--- src/rtl/seg7_to_hex.sv ---
// Seven-segment pattern to hex nibble decoder with input stability filtering,
// a valid/ready output holding register, and illegal-pattern error reporting.
module seg7_to_hex #(
    parameter int unsigned Common_Anode_Cathode = 0,
    parameter int unsigned STABLE_CYCLES        = 4
) (
    input  logic       clk,
    input  logic       rst,
    input  logic [6:0] seg_in,
    output logic [3:0] hex_out,
    output logic       hex_valid,
    input  logic       hex_ready,
    output logic       pat_err,
    output logic       ovf,
    output logic [7:0] err_count
);

    localparam int unsigned SEG_W = 7;
    localparam int unsigned HEX_W = 4;
    localparam int unsigned CNT_W = 8;
    localparam int unsigned ERR_W = 8;

    localparam logic [CNT_W-1:0] CNT_MAX = CNT_W'(STABLE_CYCLES);
    localparam logic [CNT_W-1:0] ACC_LVL = CNT_W'(STABLE_CYCLES - 1);
    localparam logic [ERR_W-1:0] ERR_MAX = {ERR_W{1'b1}};

    typedef enum logic {
        ST_IDLE = 1'b0,
        ST_HOLD = 1'b1
    } state_e;

    state_e             state_q, state_d;
    logic [SEG_W-1:0]   sample_q, sample_d;
    logic [SEG_W-1:0]   prev_q, prev_d;
    logic [CNT_W-1:0]   cnt_q, cnt_d;
    logic [HEX_W-1:0]   hex_q, hex_d;
    logic               pat_err_q, pat_err_d;
    logic               ovf_q, ovf_d;
    logic [ERR_W-1:0]   err_q, err_d;

    logic [SEG_W-1:0]   seg_norm_c;
    logic               changed_c;
    logic               accept_c;
    logic [HEX_W-1:0]   code_c;
    logic               legal_c;
    logic               blank_c;
    logic               load_c;
    logic               handshake_c;

    // Bring the raw pins to active-high {a..g} before anything else sees them.
    always_comb begin
        seg_norm_c = seg_in;
        if (Common_Anode_Cathode == 0) begin
            seg_norm_c = ~seg_in;
        end
    end

    // Sample pipeline and stability counter.
    always_comb begin
        sample_d  = seg_norm_c;
        prev_d    = sample_q;
        changed_c = (sample_q != prev_q);
        cnt_d     = cnt_q;
        if (changed_c) begin
            cnt_d = '0;
        end else if (cnt_q >= CNT_MAX) begin
            cnt_d = CNT_MAX;
        end else begin
            cnt_d = cnt_q + CNT_W'(1);
        end
        // With STABLE_CYCLES=1 the accept level is 0, reached on the change edge itself.
        accept_c = (cnt_d == ACC_LVL) && (changed_c || (cnt_q != ACC_LVL));
    end

    // Pattern decode of the registered sample.
    always_comb begin
        code_c  = '0;
        legal_c = 1'b1;
        blank_c = 1'b0;
        case (sample_q)
            7'b1111110: code_c = 4'h0;
            7'b0110000: code_c = 4'h1;
            7'b1101101: code_c = 4'h2;
            7'b1111001: code_c = 4'h3;
            7'b0110011: code_c = 4'h4;
            7'b1011011: code_c = 4'h5;
            7'b1011111: code_c = 4'h6;
            7'b1110000: code_c = 4'h7;
            7'b1111111: code_c = 4'h8;
            7'b1111011: code_c = 4'h9;
            7'b1110111: code_c = 4'hA;
            7'b0011111: code_c = 4'hB;
            7'b1001110: code_c = 4'hC;
            7'b0111101: code_c = 4'hD;
            7'b1001111: code_c = 4'hE;
            7'b1000111: code_c = 4'hF;
            7'b0000000: blank_c = 1'b1;
            default:    legal_c = 1'b0;
        endcase
    end

    // Output FSM, overflow and error reporting.
    always_comb begin
        state_d     = state_q;
        hex_d       = hex_q;
        pat_err_d   = 1'b0;
        ovf_d       = 1'b0;
        err_d       = err_q;
        load_c      = accept_c && legal_c && !blank_c;
        handshake_c = (state_q == ST_HOLD) && hex_ready;

        case (state_q)
            ST_IDLE: begin
                if (load_c) begin
                    hex_d   = code_c;
                    state_d = ST_HOLD;
                end
            end
            ST_HOLD: begin
                if (handshake_c) begin
                    if (load_c) begin
                        hex_d = code_c;
                    end else begin
                        state_d = ST_IDLE;
                    end
                end else if (load_c) begin
                    ovf_d = 1'b1;
                end
            end
            default: state_d = ST_IDLE;
        endcase

        if (accept_c && !legal_c) begin
            pat_err_d = 1'b1;
            if (err_q != ERR_MAX) begin
                err_d = err_q + ERR_W'(1);
            end
        end
    end

    always_ff @(posedge clk) begin
        if (rst) begin
            state_q   <= ST_IDLE;
            sample_q  <= '0;
            prev_q    <= '0;
            cnt_q     <= '0;
            hex_q     <= '0;
            pat_err_q <= 1'b0;
            ovf_q     <= 1'b0;
            err_q     <= '0;
        end else begin
            state_q   <= state_d;
            sample_q  <= sample_d;
            prev_q    <= prev_d;
            cnt_q     <= cnt_d;
            hex_q     <= hex_d;
            pat_err_q <= pat_err_d;
            ovf_q     <= ovf_d;
            err_q     <= err_d;
        end
    end

    assign hex_out   = hex_q;
    assign hex_valid = (state_q == ST_HOLD);
    assign pat_err   = pat_err_q;
    assign ovf       = ovf_q;
    assign err_count = err_q;

endmodule

--- config.mk ---
export PLATFORM = ihp-sg13g2
export DESIGN_NAME = seg7_to_hex
export DESIGN_NICKNAME = d
export VERILOG_FILES = /design/src/rtl/seg7_to_hex.sv
export SDC_FILE = /design/constraint.sdc
export NUM_CORES = 1
export LEC_CHECK = 0
export BUFFER_PORTS_ARGS = -buffer_cell sg13g2_buf_2
export CAP_MARGIN = 30
export CORE_MARGIN = 20
export CORE_UTILIZATION = 50
export DETAILED_ROUTE_END_ITERATION = 8
export PLACE_DENSITY = 0.7
export REMOVE_ABC_BUFFERS = 1
export SETUP_SLACK_MARGIN = 0.02
export SYNTH_ARGS = -nofsm -noshare
export SYNTH_HDL_FRONTEND = slang
export SYNTH_SLANG_ARGS = --single-unit
--- constraint.sdc ---
create_clock -name clk -period 3.7 [get_ports clk]
set_clock_uncertainty 0.1 [all_clocks]
set_input_delay 0.555 -clock clk [delete_from_list [all_inputs] [get_ports clk]]
set_output_delay 0.555 -clock clk [all_outputs]
set_load 0.05 [all_outputs]
--- ihp-sg13g2_excerpts/config.mk ---
# Excerpt of ihp-sg13g2/config.mk
# A value set with ?= is a default, which the design's own settings replace.
export DONT_USE_CELLS += \
sg13g2_lgcp_1 \
sg13g2_sighold \
sg13g2_slgcp_1 \
sg13g2_dfrbp_2
export MIN_ROUTING_LAYER    ?= Metal2
export MAX_ROUTING_LAYER    ?= Metal5
--- ihp-sg13g2_excerpts/tech.lef ---
# Excerpt of ihp-sg13g2/lef/sg13g2_tech.lef
LAYER Metal2
  TYPE ROUTING ;
  DIRECTION VERTICAL ;
  PITCH 0.48 ;
  WIDTH 0.20 ;
END Metal2
LAYER Metal3
  TYPE ROUTING ;
  DIRECTION HORIZONTAL ;
  PITCH 0.42 ;
  WIDTH 0.20 ;
END Metal3
LAYER Metal4
  TYPE ROUTING ;
  DIRECTION VERTICAL ;
  PITCH 0.48 ;
  WIDTH 0.20 ;
END Metal4
LAYER Metal5
  TYPE ROUTING ;
  DIRECTION HORIZONTAL ;
  PITCH 0.42 ;
  WIDTH 0.20 ;
END Metal5
# Excerpt of ihp-sg13g2/lef/sg13g2_stdcell.lef
SITE CoreSite
  CLASS CORE ;
  SIZE 0.48 BY 3.78 ;
END CoreSite
--- ihp-sg13g2_excerpts/setRC.tcl ---
# Excerpt of ihp-sg13g2/setRC.tcl
# Resistance in kohm and capacitance in pF, per um of wire. Final timing uses extracted values instead.
set_layer_rc -layer Metal2 -resistance 2.53519E-03 -capacitance 1.69121E-04
set_layer_rc -layer Metal3 -resistance 1.54329E-03 -capacitance 1.82832E-04
set_layer_rc -layer Metal4 -resistance 6.31424E-04 -capacitance 1.66454E-04
set_layer_rc -layer Metal5 -resistance 6.84051E-04 -capacitance 8.57431E-05
set_wire_rc -signal -resistance 2.07259E-03 -capacitance 1.73072E-04
set_wire_rc -clock -resistance 2.48603E-03 -capacitance 1.44812E-04
--- ihp-sg13g2_excerpts/cells.lib ---
/* Excerpt of the cell library that the flow read, with its values unchanged. It holds, for a
   selection of cell families, the type with the most total area after synthesis of run 1. Some
   cells of the worst setup path after synthesis of run 1 are included. Some of that path's arcs
   have their delay table, with only the index points near the path's slews and loads. Where several
   tables fit an arc's edges, the slowest sets its delay; tables that set no delay on this path are
   left out. Further tables are examples, with their first few index points only. Everything else is
   left out. */
/* ihp-sg13g2/lib/sg13g2_stdcell_typ_1p20V_25C.lib */
library (sg13g2_stdcell_typ_1p20V_25C) {
  delay_model : table_lookup;
  capacitive_load_unit (1,pf);
  leakage_power_unit : "1pW";
  time_unit : "1ns";
  voltage_unit : "1V";
  input_threshold_pct_fall : 50;
  input_threshold_pct_rise : 50;
  nom_temperature : 25;
  nom_voltage : 1.2;
  output_threshold_pct_fall : 50;
  output_threshold_pct_rise : 50;
  slew_lower_threshold_pct_fall : 20;
  slew_lower_threshold_pct_rise : 20;
  slew_upper_threshold_pct_fall : 80;
  slew_upper_threshold_pct_rise : 80;
  operating_conditions (sg13g2_stdcell_typ_1p20V_25C) {
    process : 1;
    temperature : 25;
    voltage : 1.2;
  }
  power_lut_template (POWER_7x7ds1) {
    variable_1 : input_transition_time;
    variable_2 : total_output_net_capacitance;
  }
  lu_table_template (TIMING_DELAY_7x7ds1) {
    variable_1 : input_net_transition;
    variable_2 : total_output_net_capacitance;
  }
  power_lut_template (passive_POWER_7x1ds1) {
    variable_1 : input_transition_time;
  }
  cell (sg13g2_a21oi_2) {
    area : 14.5152;
    pin (Y) {
      direction : "output";
      function : "!((A1*A2)+B1)";
      timing () {
        related_pin : "B1";
        timing_sense : negative_unate;
        timing_type : combinational;
        when : "(A1 * !A2)";
        cell_rise (TIMING_DELAY_7x7ds1) {
          index_1 ("0.174, 0.3294");
          index_2 ("0.001, 0.0468");
          values ( \
            "0.0811689, 0.246335", \
            "0.101726, 0.305888" \
          );
        }
      }
    }
    pin (A1) {
      direction : "input";
      capacitance : 0.00581304;
    }
    pin (A2) {
      direction : "input";
      capacitance : 0.00608028;
    }
    pin (B1) {
      direction : "input";
      capacitance : 0.00564011;
    }
  }
  cell (sg13g2_buf_8) {
    area : 23.5872;
    pin (X) {
      direction : "output";
      function : "A";
      timing () {
        related_pin : "A";
        timing_sense : positive_unate;
        timing_type : combinational;
        cell_fall (TIMING_DELAY_7x7ds1) {
          index_1 ("0.0186, 0.0966");
          index_2 ("0.001, 0.1872");
          values ( \
            "0.0630408, 0.128584", \
            "0.100198, 0.166951" \
          );
        }
      }
    }
    pin (A) {
      direction : "input";
      capacitance : 0.00856578;
    }
  }
  cell (sg13g2_dfrbpq_1) {
    area : 48.9888;
    cell_leakage_power : 510.516;
    pin (Q) {
      direction : "output";
      function : "IQ";
      timing () {
        related_pin : "CLK";
        timing_sense : non_unate;
        timing_type : rising_edge;
        cell_fall (TIMING_DELAY_7x7ds1) {
          index_1 ("0.0186, 0.0966, 0.174");
          index_2 ("0.001, 0.0234");
          values ( \
            "0.154285, 0.209118", \
            "0.191894, 0.246853", \
            "0.217177, 0.272107" \
          );
        }
      }
    }
    pin (CLK) {
      direction : "input";
      capacitance : 0.00276968;
      internal_power () {
        rise_power (passive_POWER_7x1ds1) {
          index_1 ("0.0186, 0.0966, 0.174");
          values ( \
            "0.0110468, 0.0106605, 0.0106869" \
          );
        }
      }
    }
    pin (D) {
      direction : "input";
      capacitance : 0.00141962;
    }
    pin (RESET_B) {
      direction : "input";
      capacitance : 0.00508666;
    }
    ff (IQ,IQN) {
      clear : "RESET_B'";
      clocked_on : "CLK";
      next_state : "D";
    }
  }
  cell (sg13g2_mux2_1) {
    area : 18.144;
    cell_leakage_power : 246.339;
    pin (X) {
      direction : "output";
      function : "(!S*A0)+(S*A1)";
      timing () {
        related_pin : "S";
        timing_sense : negative_unate;
        timing_type : combinational;
        when : "(A0 * !A1)";
        cell_rise (TIMING_DELAY_7x7ds1) {
          index_1 ("0.0186, 0.0966, 0.174, 0.3294");
          index_2 ("0.001, 0.0234, 0.039");
          values ( \
            "0.115562, 0.184804, 0.228487", \
            "0.148863, 0.218209, 0.261906", \
            "0.169573, 0.238893, 0.282511", \
            "0.198968, 0.268352, 0.312032" \
          );
        }
      }
    }
    pin (A0) {
      direction : "input";
      capacitance : 0.00278055;
    }
    pin (A1) {
      direction : "input";
      capacitance : 0.00288461;
    }
    pin (S) {
      direction : "input";
      capacitance : 0.00505031;
    }
  }
  cell (sg13g2_nand4_1) {
    area : 10.8864;
    pin (Y) {
      direction : "output";
      function : "!(A*B*C*D)";
      timing () {
        related_pin : "D";
        timing_sense : negative_unate;
        timing_type : combinational;
        cell_fall (TIMING_DELAY_7x7ds1) {
          index_1 ("0.0966, 0.174");
          index_2 ("0.001, 0.0234");
          values ( \
            "0.108794, 0.289985", \
            "0.1265, 0.313436" \
          );
        }
      }
    }
    pin (A) {
      direction : "input";
      capacitance : 0.00287103;
    }
    pin (B) {
      direction : "input";
      capacitance : 0.00301034;
    }
    pin (C) {
      direction : "input";
      capacitance : 0.00302907;
    }
    pin (D) {
      direction : "input";
      capacitance : 0.00299934;
    }
  }
  cell (sg13g2_nor2_1) {
    area : 7.2576;
    cell_leakage_power : 82.9235;
    pin (Y) {
      direction : "output";
      function : "!(A+B)";
      internal_power () {
        related_pin : "B";
        rise_power (POWER_7x7ds1) {
          index_1 ("0.0186, 0.0966");
          index_2 ("0.001, 0.0234");
          values ( \
            "0.00214703, 0.00254861", \
            "0.00206685, 0.00230515" \
          );
        }
      }
    }
    pin (A) {
      direction : "input";
      capacitance : 0.00304068;
    }
    pin (B) {
      direction : "input";
      capacitance : 0.00291906;
    }
  }
  cell (sg13g2_nor4_2) {
    area : 21.7728;
    pin (Y) {
      direction : "output";
      function : "!(A+B+C+D)";
      timing () {
        related_pin : "C";
        timing_sense : negative_unate;
        timing_type : combinational;
        cell_rise (TIMING_DELAY_7x7ds1) {
          index_1 ("0.0186, 0.0966, 0.174");
          index_2 ("0.001, 0.0468");
          values ( \
            "0.0914896, 0.366506", \
            "0.115165, 0.392629", \
            "0.13108, 0.416917" \
          );
        }
      }
    }
    pin (A) {
      direction : "input";
      capacitance : 0.00575888;
    }
    pin (B) {
      direction : "input";
      capacitance : 0.00571716;
    }
    pin (C) {
      direction : "input";
      capacitance : 0.00567206;
    }
    pin (D) {
      direction : "input";
      capacitance : 0.00553397;
    }
  }
  cell (sg13g2_xor2_1) {
    area : 14.5152;
    pin (X) {
      direction : "output";
      function : "(A^B)";
      timing () {
        related_pin : "A";
        timing_sense : positive_unate;
        timing_type : combinational;
        when : "!B";
        cell_fall (TIMING_DELAY_7x7ds1) {
          index_1 ("0.0186, 0.0966, 0.174");
          index_2 ("0.001, 0.0234");
          values ( \
            "0.0876569, 0.14919", \
            "0.116582, 0.179129", \
            "0.136023, 0.200303" \
          );
        }
      }
    }
    pin (A) {
      direction : "input";
      capacitance : 0.00574527;
    }
    pin (B) {
      direction : "input";
      capacitance : 0.00513561;
    }
  }
}
## Cells and area after synthesis of run 1, for the excerpt's cell types

Instances and area:

| library cell | number | total area (um^2) |
|---|---|---|
| dfrbpq_1 | 32 | 1,567.6 |
| nor2_1 | 26 | 188.7 |
| mux2_1 | 9 | 163.3 |
| nand4_1 | 13 | 141.5 |
| xor2_1 | 8 | 116.1 |
| buf_8 | 2 | 47.2 |
| nor4_2 | 1 | 21.8 |
| a21oi_2 | 1 | 14.5 |
| other types (19) | 111 | 1,005.1 |
| total | 203 | 3,265.9 |

## Slew, load and delay along the worst setup path after synthesis of run 1

Ideal clock, no wire load.

| start of the path | value |
|---|---|
| path kind | register to register |
| launch clock arrival | 0.0000 ns |

Arc by arc:

| library cell | pins | edge in and out | slew at the input (ns) | load (pF) | arc delay (ns) |
|---|---|---|---|---|---|
| dfrbpq_1 | CLK -> Q | rise -> fall | 0.0000 | 0.0109 | 0.1696 |
| buf_8 | A -> X | fall -> fall | 0.0429 | 0.0313 | 0.0853 |
| xor2_1 | A -> X | fall -> fall | 0.0280 | 0.0056 | 0.1039 |
| nor4_2 | C -> Y | fall -> rise | 0.0556 | 0.0062 | 0.1341 |
| nand4_1 | B -> Y | rise -> fall | 0.1168 | 0.0219 | 0.2769 |
| a21oi_2 | B1 -> Y | fall -> rise | 0.2720 | 0.0187 | 0.1675 |
| nand4_1 | D -> Y | rise -> fall | 0.1389 | 0.0050 | 0.1514 |
| mux2_1 | S -> X | fall -> rise | 0.1287 | 0.0014 | 0.1587 |

| end of the path | value |
|---|---|
| data arrival time | 1.2474 ns |
| data required time | 3.4819 ns |
| path slack | 2.2344 ns |

==> out/summary.txt, run 1 <==
Highest Clock Rate: 517 MHz
Layout area overhead: 17.3%
Vias in the first global route: 1534
Tmin final: 1.93 ns
1st-iter DRT viols: 84
Post-synth top area share: 48.0%
Req. time, crit path: 3.71 ns
Sequential-to-total area share from yosys stat: 48.0%
Tap Cells: 0
Sum Neg Setup Slack: 0 ns
Final Hold Fails: 0
Clock sinks: 32
Wire length per cell: 19.8 µm
Initial core utilization: 53.6%
Cell count after synthesis: 203
Vias: 1503
Final setup violation count: 0
Hpwl dp: 4.16 mm
Hold WC Path Type: reg -> reg
Die height: 121 µm
Final GP Congestion: 0.497
Routed WL: 5.38 mm
CP top delay family: buffers and inverters
Startpoint types: flip-flop
Worst setup path category: reg -> reg
Clk slew on worst S/H paths: 0.04 ns
CP endpoint kind: flip-flop
Critical Path AT: 1.94 ns
Initial DRT Pass Iterations: 4
Proportion of layout cells with a drive suffix above 1: 13.3%
Setup bufs post-CTS: 0
Post-DP Area: 3700 µm²
Die Wd: 121 µm
Core area: 6100 µm²
Grt Metal4 use: 0.165%
Library cells used by synthesis: 27
RSZ-0062 raised after global routing: no
Antenna-violating nets left: 0
DR vias/cell: 5.55
Ys flop type: dfrbpq_1
Post-Syn Area: 3270 µm²
Max clock buf depth: 2
Clk Tree Root Cell: buf_4
Crit path cell chain: buf_1, buf_1, inv_1, nand4_1, o21ai_1, a221oi_1, buf_1, a21o_1, mux2_1
Synth top cells by count: 32 x dfrbpq_1, 26 x nor2_1, 19 x nor2b_1
Global Route Metal3 Usage: 9.21%
Total global routing overflow: 0
Die ar.: 14600 µm²
PwrDens: 178 nW/µm²
NetSw: 106 µW
GR Util All Layers: 5.61%
Combinational group share of total power: 5.7%
Dominant cell by count in the synthesized netlist: dfrbpq_1
# hold bufs at CTS: 0
Cts repair resizes: 0
Post-route clock period utilization: 52.3%
Top cell by count, worst path: buf_1
Area leader, netlist: dfrbpq_1
DRC: 0
Worst slew pin tran: 0.374 ns
Switch share: 15.5%
Filler Cells Inserted: 332
CP max stage cell: a221oi_1
CTS tree: done
R2R depth: 9
Gr busiest metal: Metal2
Clk pwr share: 24.3%
Largest cells by area after synthesis: dfrbpq_1 48%, nor2_1 5.8%, nor2b_1 5.3%
H-tree depth: 3
Avg Cell Area, Syn: 16.1 µm²
Worst slew margin: 85.1%
# nets final: 283
Run status: completed
Clock Latency Late Sink: 0.22 ns
Num ports: 25
Worst stage delay on the critical path: 0.30 ns
Yosys warns: 1
Sequential power share: 70.0%
CTS Buf Count: 9
Slew Viols, Final: 0
Hold Crit Depth: 1
Antenna violations before repair: 0
Final Instance Area: 3830 µm²
Metal2 Use GR: 13.6%
I/O Buffers: 24
Crit Path Max Fanout: 8
Largest net degree at the start of global routing: 9
VDD IR max: 1240 µV
Static Leak: 156 nW
Max-cap viol count: 0
Synthesis-stage register bit count: 32
Antenna diodes: 0
Max-fanout violation count: 0
Global-route wire length before repair: 8.79 mm
CP bufs+invs: 4
Row count: 20
CP Depth: 9
Internal power: 578 µW
-- worst register-to-register path, stage delays in order (launching register included) --
cell	delay, ns
dfrbpq_1	0.24
buf_1	0.15
buf_1	0.15
inv_1	0.11
nand4_1	0.07
o21ai_1	0.08
a221oi_1	0.30
buf_1	0.23
a21o_1	0.20
mux2_1	0.18
-- area by class of cell --
| class | instances | area (µm²) | area share [%] |
|---|---|---|---|
| clock buffer | 9 | 131 | 3.41 |
| inverter | 9 | 49.0 | 1.28 |
| multi-input combinational | 147 | 1500 | 39.3 |
| sequential | 32 | 1570 | 40.9 |
| tie | 32 | 232 | 6.06 |
| timing repair buffer | 42 | 348 | 9.09 |
-- cell usage in the layout (no fill, tap or decap), types with 5 or more instances in the layout --
cell type,netlist,final
nor3_1,9,9
buf_4,0,9
tiehi,1,32
a221oi_1,5,5
nor2_1,26,26
buf_1,10,18
and2_1,10,10
nand3_1,8,8
a21oi_1,10,10
mux2_1,9,9
xor2_1,8,8
o21ai_1,5,5
buf_2,2,24
nor2b_1,19,19
nand4_1,13,13
inv_1,9,9
nand2_1,8,8
dfrbpq_1,32,32
-- metrics by stage --
step	worst slack [ns]	power (mW)	hold WS, ns	util [%]	instances
after floorplan	2.07	0.506	0.163	-	220
after global placement	1.78	0.521	0.180	60.7	262
after detailed placement	1.76	0.522	0.187	60.7	262
after CTS	1.76	0.688	0.196	62.9	271
after global routing	1.61	0.708	0.222	62.9	271
final	1.77	0.684	0.194	62.9	271
-- state kept, by name (all words and copies together) (netlist names) --
| register | count |
|---|---|
| cnt_q | 3 |
| err_count | 8 |
| hex_out | 4 |
| hex_valid | 1 |
| ovf | 1 |
| pat_err | 1 |
| prev_d | 7 |
| prev_q | 7 |
-- power by group through the flow --
stage                     clock network, mW  registers (mW)  logic, mW
after floorplan                           0           0.486     0.0198
after detailed placement                  0           0.484     0.0379
after CTS                             0.171           0.479     0.0381
after global routing                  0.185           0.479     0.0441
after global placement                    0           0.484     0.0379
final                                 0.166           0.479     0.0390
-- logic make-up after synthesis --
family	synth area share [%]
simple gates	29.2
flops	48.0
compound gates	8.33
buf+inv	5.72
mux	5.00
xor+xnor	3.56
other cells	0.222
-- worst paths after layout --
| kind | start | to | slack, ns |
|---|---|---|---|
| setup / recovery | prev_d[6] | hex_out[1] | 1.77 |
| hold / removal | cnt_q[0] | cnt_q[0] | 0.19 |
| setup reg to reg | prev_d[6] | hex_out[1] | 1.77 |
| hold reg to reg | cnt_q[0] | cnt_q[0] | 0.19 |
-- per-layer routing --
layer | wire length [µm] | vias to the layer above
Metal5 | 0 | -
Metal4 | 115 | 0
Metal3 | 2450 | 27
Metal2 | 2810 | 643
Metal1 | - | 833
(Power assumes the default switching activity.)
==> inputs of run 2 (changes only) <==
--- a/config.mk
+++ b/config.mk
@@ -10,7 +10,7 @@
 export CORE_MARGIN = 20
 export CORE_UTILIZATION = 50
 export DETAILED_ROUTE_END_ITERATION = 8
-export PLACE_DENSITY = 0.7
+export PLACE_DENSITY = 0.73
 export REMOVE_ABC_BUFFERS = 1
 export SETUP_SLACK_MARGIN = 0.02
 export SYNTH_ARGS = -nofsm -noshare
==> constraint.sdc (replaced) <==
create_clock -name clk -period 1.69 [get_ports clk]
set_clock_uncertainty 0.1 [all_clocks]
set_input_delay 0.2535 -clock clk [delete_from_list [all_inputs] [get_ports clk]]
set_output_delay 0.2535 -clock clk [all_outputs]
set_load 0.05 [all_outputs]
==> run 2 against run 1 <==
  * Critical path depth fell by 2
  * Register-to-register slack got worse by 1.7 ns
  * Largest power group unchanged
  * Clock-buffer cell count stayed put
  * Largest cell class unchanged
  * Core utilization up 1.5 points
  * Maximum frequency grew 23%
==> out/summary.txt, run 2 (same netlist as run 1, synthesis figures left out) <==
Run status: completed
Filler Cells Inserted: 337
Row count: 20
Tap Cells: 0
PwrDens: 384 nW/µm²
Total power: 1.50 mW
Worst setup path category: reg -> reg
Critical Path AT: 1.58 ns
1st-iter DRT viols: 118
I/O Buffers: 24
Vias in the first global route: 1547
Clk pwr share: 24.3%
Post-DP Area: 3740 µm²
NetSw: 235 µW
Final GP Congestion: 0.477
Total global routing overflow: 0
Hold WC Path Type: in -> reg
DR vias/cell: 5.51
Sum Neg Setup Slack: 0 ns
Combinational group share of total power: 5.9%
Crit Path Max Fanout: 8
Flop-to-flop setup slack: 0.12 ns
Post-route clock period utilization: 93.1%
Max clock buf depth: 2
CTS tree: done
Footprint of the multi-input gates: 1510 µm²
Proportion of layout cells with a drive suffix above 1: 16.5%
Worst r2r src: prev_d[4]
Inst Count DP: 265
Tmin final: 1.57 ns
Worst slew margin: 87.8%
Non-Filler Instances: 278
Static Leak: 151 nW
Routed WL: 5.45 mm
Reg area: 1570 µm²
Antenna diodes: 0
Hold Crit Depth: 2
RSZ-0062 raised after global routing: yes
Initial core utilization: 53.6%
Startpoint types: flip-flop
Initial DRT Pass Iterations: 4
Num ports: 25
CP endpoint kind: flip-flop
R2R depth: 7
Die Wd: 121 µm
Largest net degree at the start of global routing: 9
FF-to-FF End: err_count[2]
CTS Buf Count: 9
Layout area overhead: 20.1%
Die height: 121 µm
Clk Tree Root Cell: buf_4
Most frequent cells in the layout: 32 x dfrbpq_1, 32 x tiehi, 31 x buf_2, 26 x nor2_1, 18 x nor2b_1
Switch share: 15.6%
GR Util All Layers: 5.53%
Global-route wire length before repair: 8.88 mm
Final Hold Fails: 0
VDD IR max: 5240 µV
Core area: 6100 µm²
Highest Clock Rate: 635 MHz
Number of flip-flops under the largest register name: 8
Clk slew on worst S/H paths: 0.04 ns
Req. time, crit path: 1.70 ns
Die ar.: 14600 µm²
Hpwl dp: 4.19 mm
Hold path start: seg_in[5]
Internal power: 1.27 mW
Clock Latency Late Sink: 0.22 ns
Sequential power share: 69.8%
Antenna violations before repair: 0
Worst slew pin tran: 0.306 ns
Clock sinks: 32
# nets final: 290
Max-fanout violation count: 0
Min Hold Slack: 0.0388 ns
Max-cap viol count: 0
Vias: 1531
Antenna-violating nets left: 0
Final setup violation count: 0
H-tree depth: 3
Slew Viols, Final: 0
DRC: 0
Wire length per cell: 19.6 µm
Final Instance Area: 3920 µm²
WHS Endpoint: prev_d[5]
==> run 2: worst max path at each step <==
stage	startpoint	end
6_report	prev_d[4]	err_count[2]
5_1_grt	prev_d[5]	err_count[6]
4_1_cts	prev_d[5]	err_count[2]
3_5_place_dp	prev_d[5]	err_count[2]
3_3_place_gp	prev_d[5]	err_count[2]
2_1_floorplan	prev_d[2]	hex_out[1]
==> run 2: routing by layer <==
layer | global-route usage (%) | share of wire (%) | up-vias | wire length, µm
Metal2 | 13.0 | 50 | 647 | 2740
Metal4 | 0.132 | 3.6 | 0 | 195
Metal3 | 9.43 | 46 | 40 | 2520
Metal5 | 0 | 0 | - | 0
Metal1 | - | - | 844 | -
==> run 2: worst max-delay path, stage by stage (launching register included) <==
cell,delay [ns]
dfrbpq_1,0.25
buf_1,0.15
nand4_1,0.08
nand3_1,0.08
a221oi_1,0.31
buf_2,0.19
nand4_1,0.15
mux2_1,0.16
==> run 2: metrics by stage <==
| step | worst slack [ns] | utilization [%] |
|---|---|---|
| finish | 0.116 | 64.3 |
| global route | 0.000723 | 64.3 |
| CTS | 0.0361 | 63.6 |
| detailed placement | 0.0501 | 61.4 |
| global placement | 0.0940 | 61.4 |
| floorplan | 0.0623 | - |
==> run 2: timing repair <==
item                       4_1_cts  5_1_grt
setup buffers                    0        4
resized for setup                0        5
hold buffers                     0        0
setup endpoints to repair        0       13
==> run 2: final cells by class <==
class | instances | area share [%]
inverter | 9 | 1.25
tie | 32 | 5.92
clock buffer | 9 | 3.33
multi-input combinational | 147 | 38.6
sequential | 32 | 40.0
timing repair buffer | 49 | 10.9
==> run 2: power groups by stage <==
| stage | Combinational, mW | Clock, mW | Sequential, mW |
|---|---|---|---|
| floorplan | 0.0434 | 0 | 1.06 |
| global placement | 0.0837 | 0 | 1.06 |
| detailed placement | 0.0847 | 0 | 1.06 |
| CTS | 0.0850 | 0.376 | 1.05 |
| global route | 0.0988 | 0.408 | 1.05 |
| finish | 0.0882 | 0.366 | 1.05 |
==> inputs of run 3 (changes only) <==
--- a/config.mk
+++ b/config.mk
@@ -5,6 +5,7 @@
 export SDC_FILE = /design/constraint.sdc
 export NUM_CORES = 1
 export LEC_CHECK = 0
+export ABC_AREA = 1
 export BUFFER_PORTS_ARGS = -buffer_cell sg13g2_buf_2
 export CAP_MARGIN = 30
 export CORE_MARGIN = 20
==> constraint.sdc (replaced) <==
create_clock -name clk -period 1.69 [get_ports clk]
set_clock_uncertainty 0.1 [all_clocks]
set_input_delay 0.2535 -clock clk [delete_from_list [all_inputs] [get_ports clk]]
set_output_delay 0.2535 -clock clk [all_outputs]
set_load 0.01 [all_outputs]
==> run 3 against run 2 <==
  * Register-to-register slack improved by 0.06 ns
  * Die area increased by 0.55%
  * Via count unchanged
  * Core utilization decreased by 1.5 points
  * Total power decreased by 1.1%
  * Area after synthesis increased by 0.83%
  * Sequential share of layout area increased by 0.98 points
  * Sequential power about the same
  * Synthesized cell count increased by 17%
  * Highest routed layer is now Metal5
==> out/summary.txt, run 3 <==
Vias in the first global route: 1561
Initial core utilization: 54.0%
Proportion of layout cells with a drive suffix above 1: 15.8%
Num ports: 25
Ys flop type: dfrbpq_1
Sequential-to-total area share from yosys stat: 47.6%
Layout area overhead: 16.4%
CP top delay family: simple AND/OR/NAND/NOR gates
DRC: 0
Static Leak: 152 nW
Die height: 121 µm
Largest cells by area after synthesis: dfrbpq_1 48%, nand2_1 12%, nor2_1 11%
Post-route clock period utilization: 89.7%
Crit Path Max Fanout: 7
Worst r2r src: prev_d[6]
Startpoint types: flip-flop
Slew Viols, Final: 0
Area leader, netlist: dfrbpq_1
Avg Cell Area, Syn: 13.8 µm²
Dominant cell by count in the synthesized netlist: nand2_1
CP max stage cell: dfrbpq_1
Largest net degree at the start of global routing: 9
Critical Path AT: 1.52 ns
Yosys warns: 1
Antenna-violating nets left: 0
Synth top cells by count: 55 x nand2_1, 49 x nor2_1, 32 x dfrbpq_1
Most frequent cells in the layout: 55 x nand2_1, 48 x nor2_1, 32 x tiehi, 31 x dfrbpq_1, 24 x buf_2
Commonest non-fill, non-tap cell in the layout: nand2_1
Worst slew pin tran: 0.265 ns
VDD IR max: 3010 µV
Core area: 6100 µm²
Vias: 1531
GR Util All Layers: 5.61%
Final GP Congestion: 0.479
Library cells used by synthesis: 21
Run status: completed
Total global routing overflow: 0
Routed WL: 5.19 mm
Worst slew margin: 89.4%
Clk slew on worst S/H paths: 0.04 ns
CTS Buf Count: 9
Routed Metal4 length: 114 µm
Final setup violation count: 0
Crit path cell chain: xnor2_1, nand2_1, nor2_2, nand3_1, nor2_1, nand3_1, nand2_1, a21oi_1
Clock sinks: 32
Antenna violations before repair: 0
I/O Buffers: 24
Highest Clock Rate: 660 MHz
Sum Neg Setup Slack: 0 ns
CP bufs+invs: 0
Req. time, crit path: 1.69 ns
CP startpoint: prev_d[6]
Wire length per cell: 17.1 µm
Die ar.: 14700 µm²
Filler Cells Inserted: 356
1st-iter DRT viols: 39
PwrDens: 388 nW/µm²
Clock Latency Late Sink: 0.22 ns
Hpwl dp: 4.16 mm
Hold path start: seg_in[1]
Post-synth top area share: 47.6%
CTS tree: done
Final Hold Fails: 0
Row count: 20
Tmin final: 1.52 ns
Metal2 WL: 2.82 mm
Min Hold Slack: 0.0329 ns
Global-route wire length before repair: 8.83 mm
Initial DRT Pass Iterations: 4
CP endpoint kind: flip-flop
Final core occ: 62.9%
Max clock buf depth: 2
Max-fanout violation count: 0
Die Wd: 121 µm
Post-Syn Area: 3290 µm²
Max-cap viol count: 0
Worst setup path category: reg -> reg
Synthesis-stage register bit count: 32
Cell count after synthesis: 238
Tap Cells: 0
Number of flip-flops under the largest register name: 8
Hold WC Path Type: in -> reg
Metal3 wire len: 2.23 mm
Antenna diodes: 0
# nets final: 316
Worst stage delay on the critical path: 0.26 ns
Clk Tree Root Cell: buf_4
H-tree depth: 3
DR vias/cell: 5.04
RSZ-0062 raised after global routing: no
run 3: timing repair:
item	CTS	global route
setup buffers	0	0
resized for setup	0	2
hold buffers	0	0
setup endpoints to repair	0	6
run 3: worst paths after layout:
path	endpoint	slack, ns	cells after the start
worst min register to register	hex_out[2]	0.19	2
worst min-delay path	prev_d[1]	0.03	2
worst max register to register	err_count[6]	0.17	8
worst max-delay path	err_count[6]	0.17	8
run 3: routing by layer:
metal   share of wire (%)  global-route usage [%]
Metal2                 54                    14.8
Metal3                 43                    8.33
Metal4                2.2                  0.0987
Metal5               0.58                       0
run 3: report_power, final:
group / internal, mW / switching [mW] / total, mW
Clock: 0.194 / 0.168 / 0.362
Combinational: 0.0265 / 0.0488 / 0.0753
Sequential: 1.04 / 0.0101 / 1.05
Total: 1.26 / 0.227 / 1.49
run 3: per-stage QoR:
step,instance area [µm²],power (mW),setup WS [ns],instances
finish,3830,1.49,0.174,304
global route,3830,1.55,0.0458,304
CTS,3830,1.50,0.145,304
detailed placement,3700,1.13,0.151,295
global placement,3700,1.13,0.137,295
floorplan,3430,1.11,0.424,265
run 3: worst reg2reg max path: cells and delay by family, from the launching register on:
family,cells,stage delay [ns]
and+or+nand+nor,6,0.85
DFF,1,0.26
xor gates and xnor gates,1,0.13
AOI/OAI and AO/OA,1,0.06
run 3: cells by family after synthesis:
group / Yosys count / share of synthesized area, %
AOI/OAI and AO/OA: 11 / 3.03
xor gates and xnor gates: 9 / 3.97
buffers and inverters: 29 / 6.78
DFF: 32 / 47.6
other: 1 / 0.220
and+or+nand+nor: 156 / 38.4
run 3: area by class of cell:
cell class / instances / area (µm²) / area share (%)
Clock buffer: 9 / 131 / 3.41
Inverter: 25 / 140 / 3.65
Multi-Input combinational cell: 176 / 1500 / 39.1
Sequential cell: 32 / 1570 / 41.0
Tie cell: 32 / 232 / 6.06
Timing Repair Buffer: 30 / 261 / 6.82
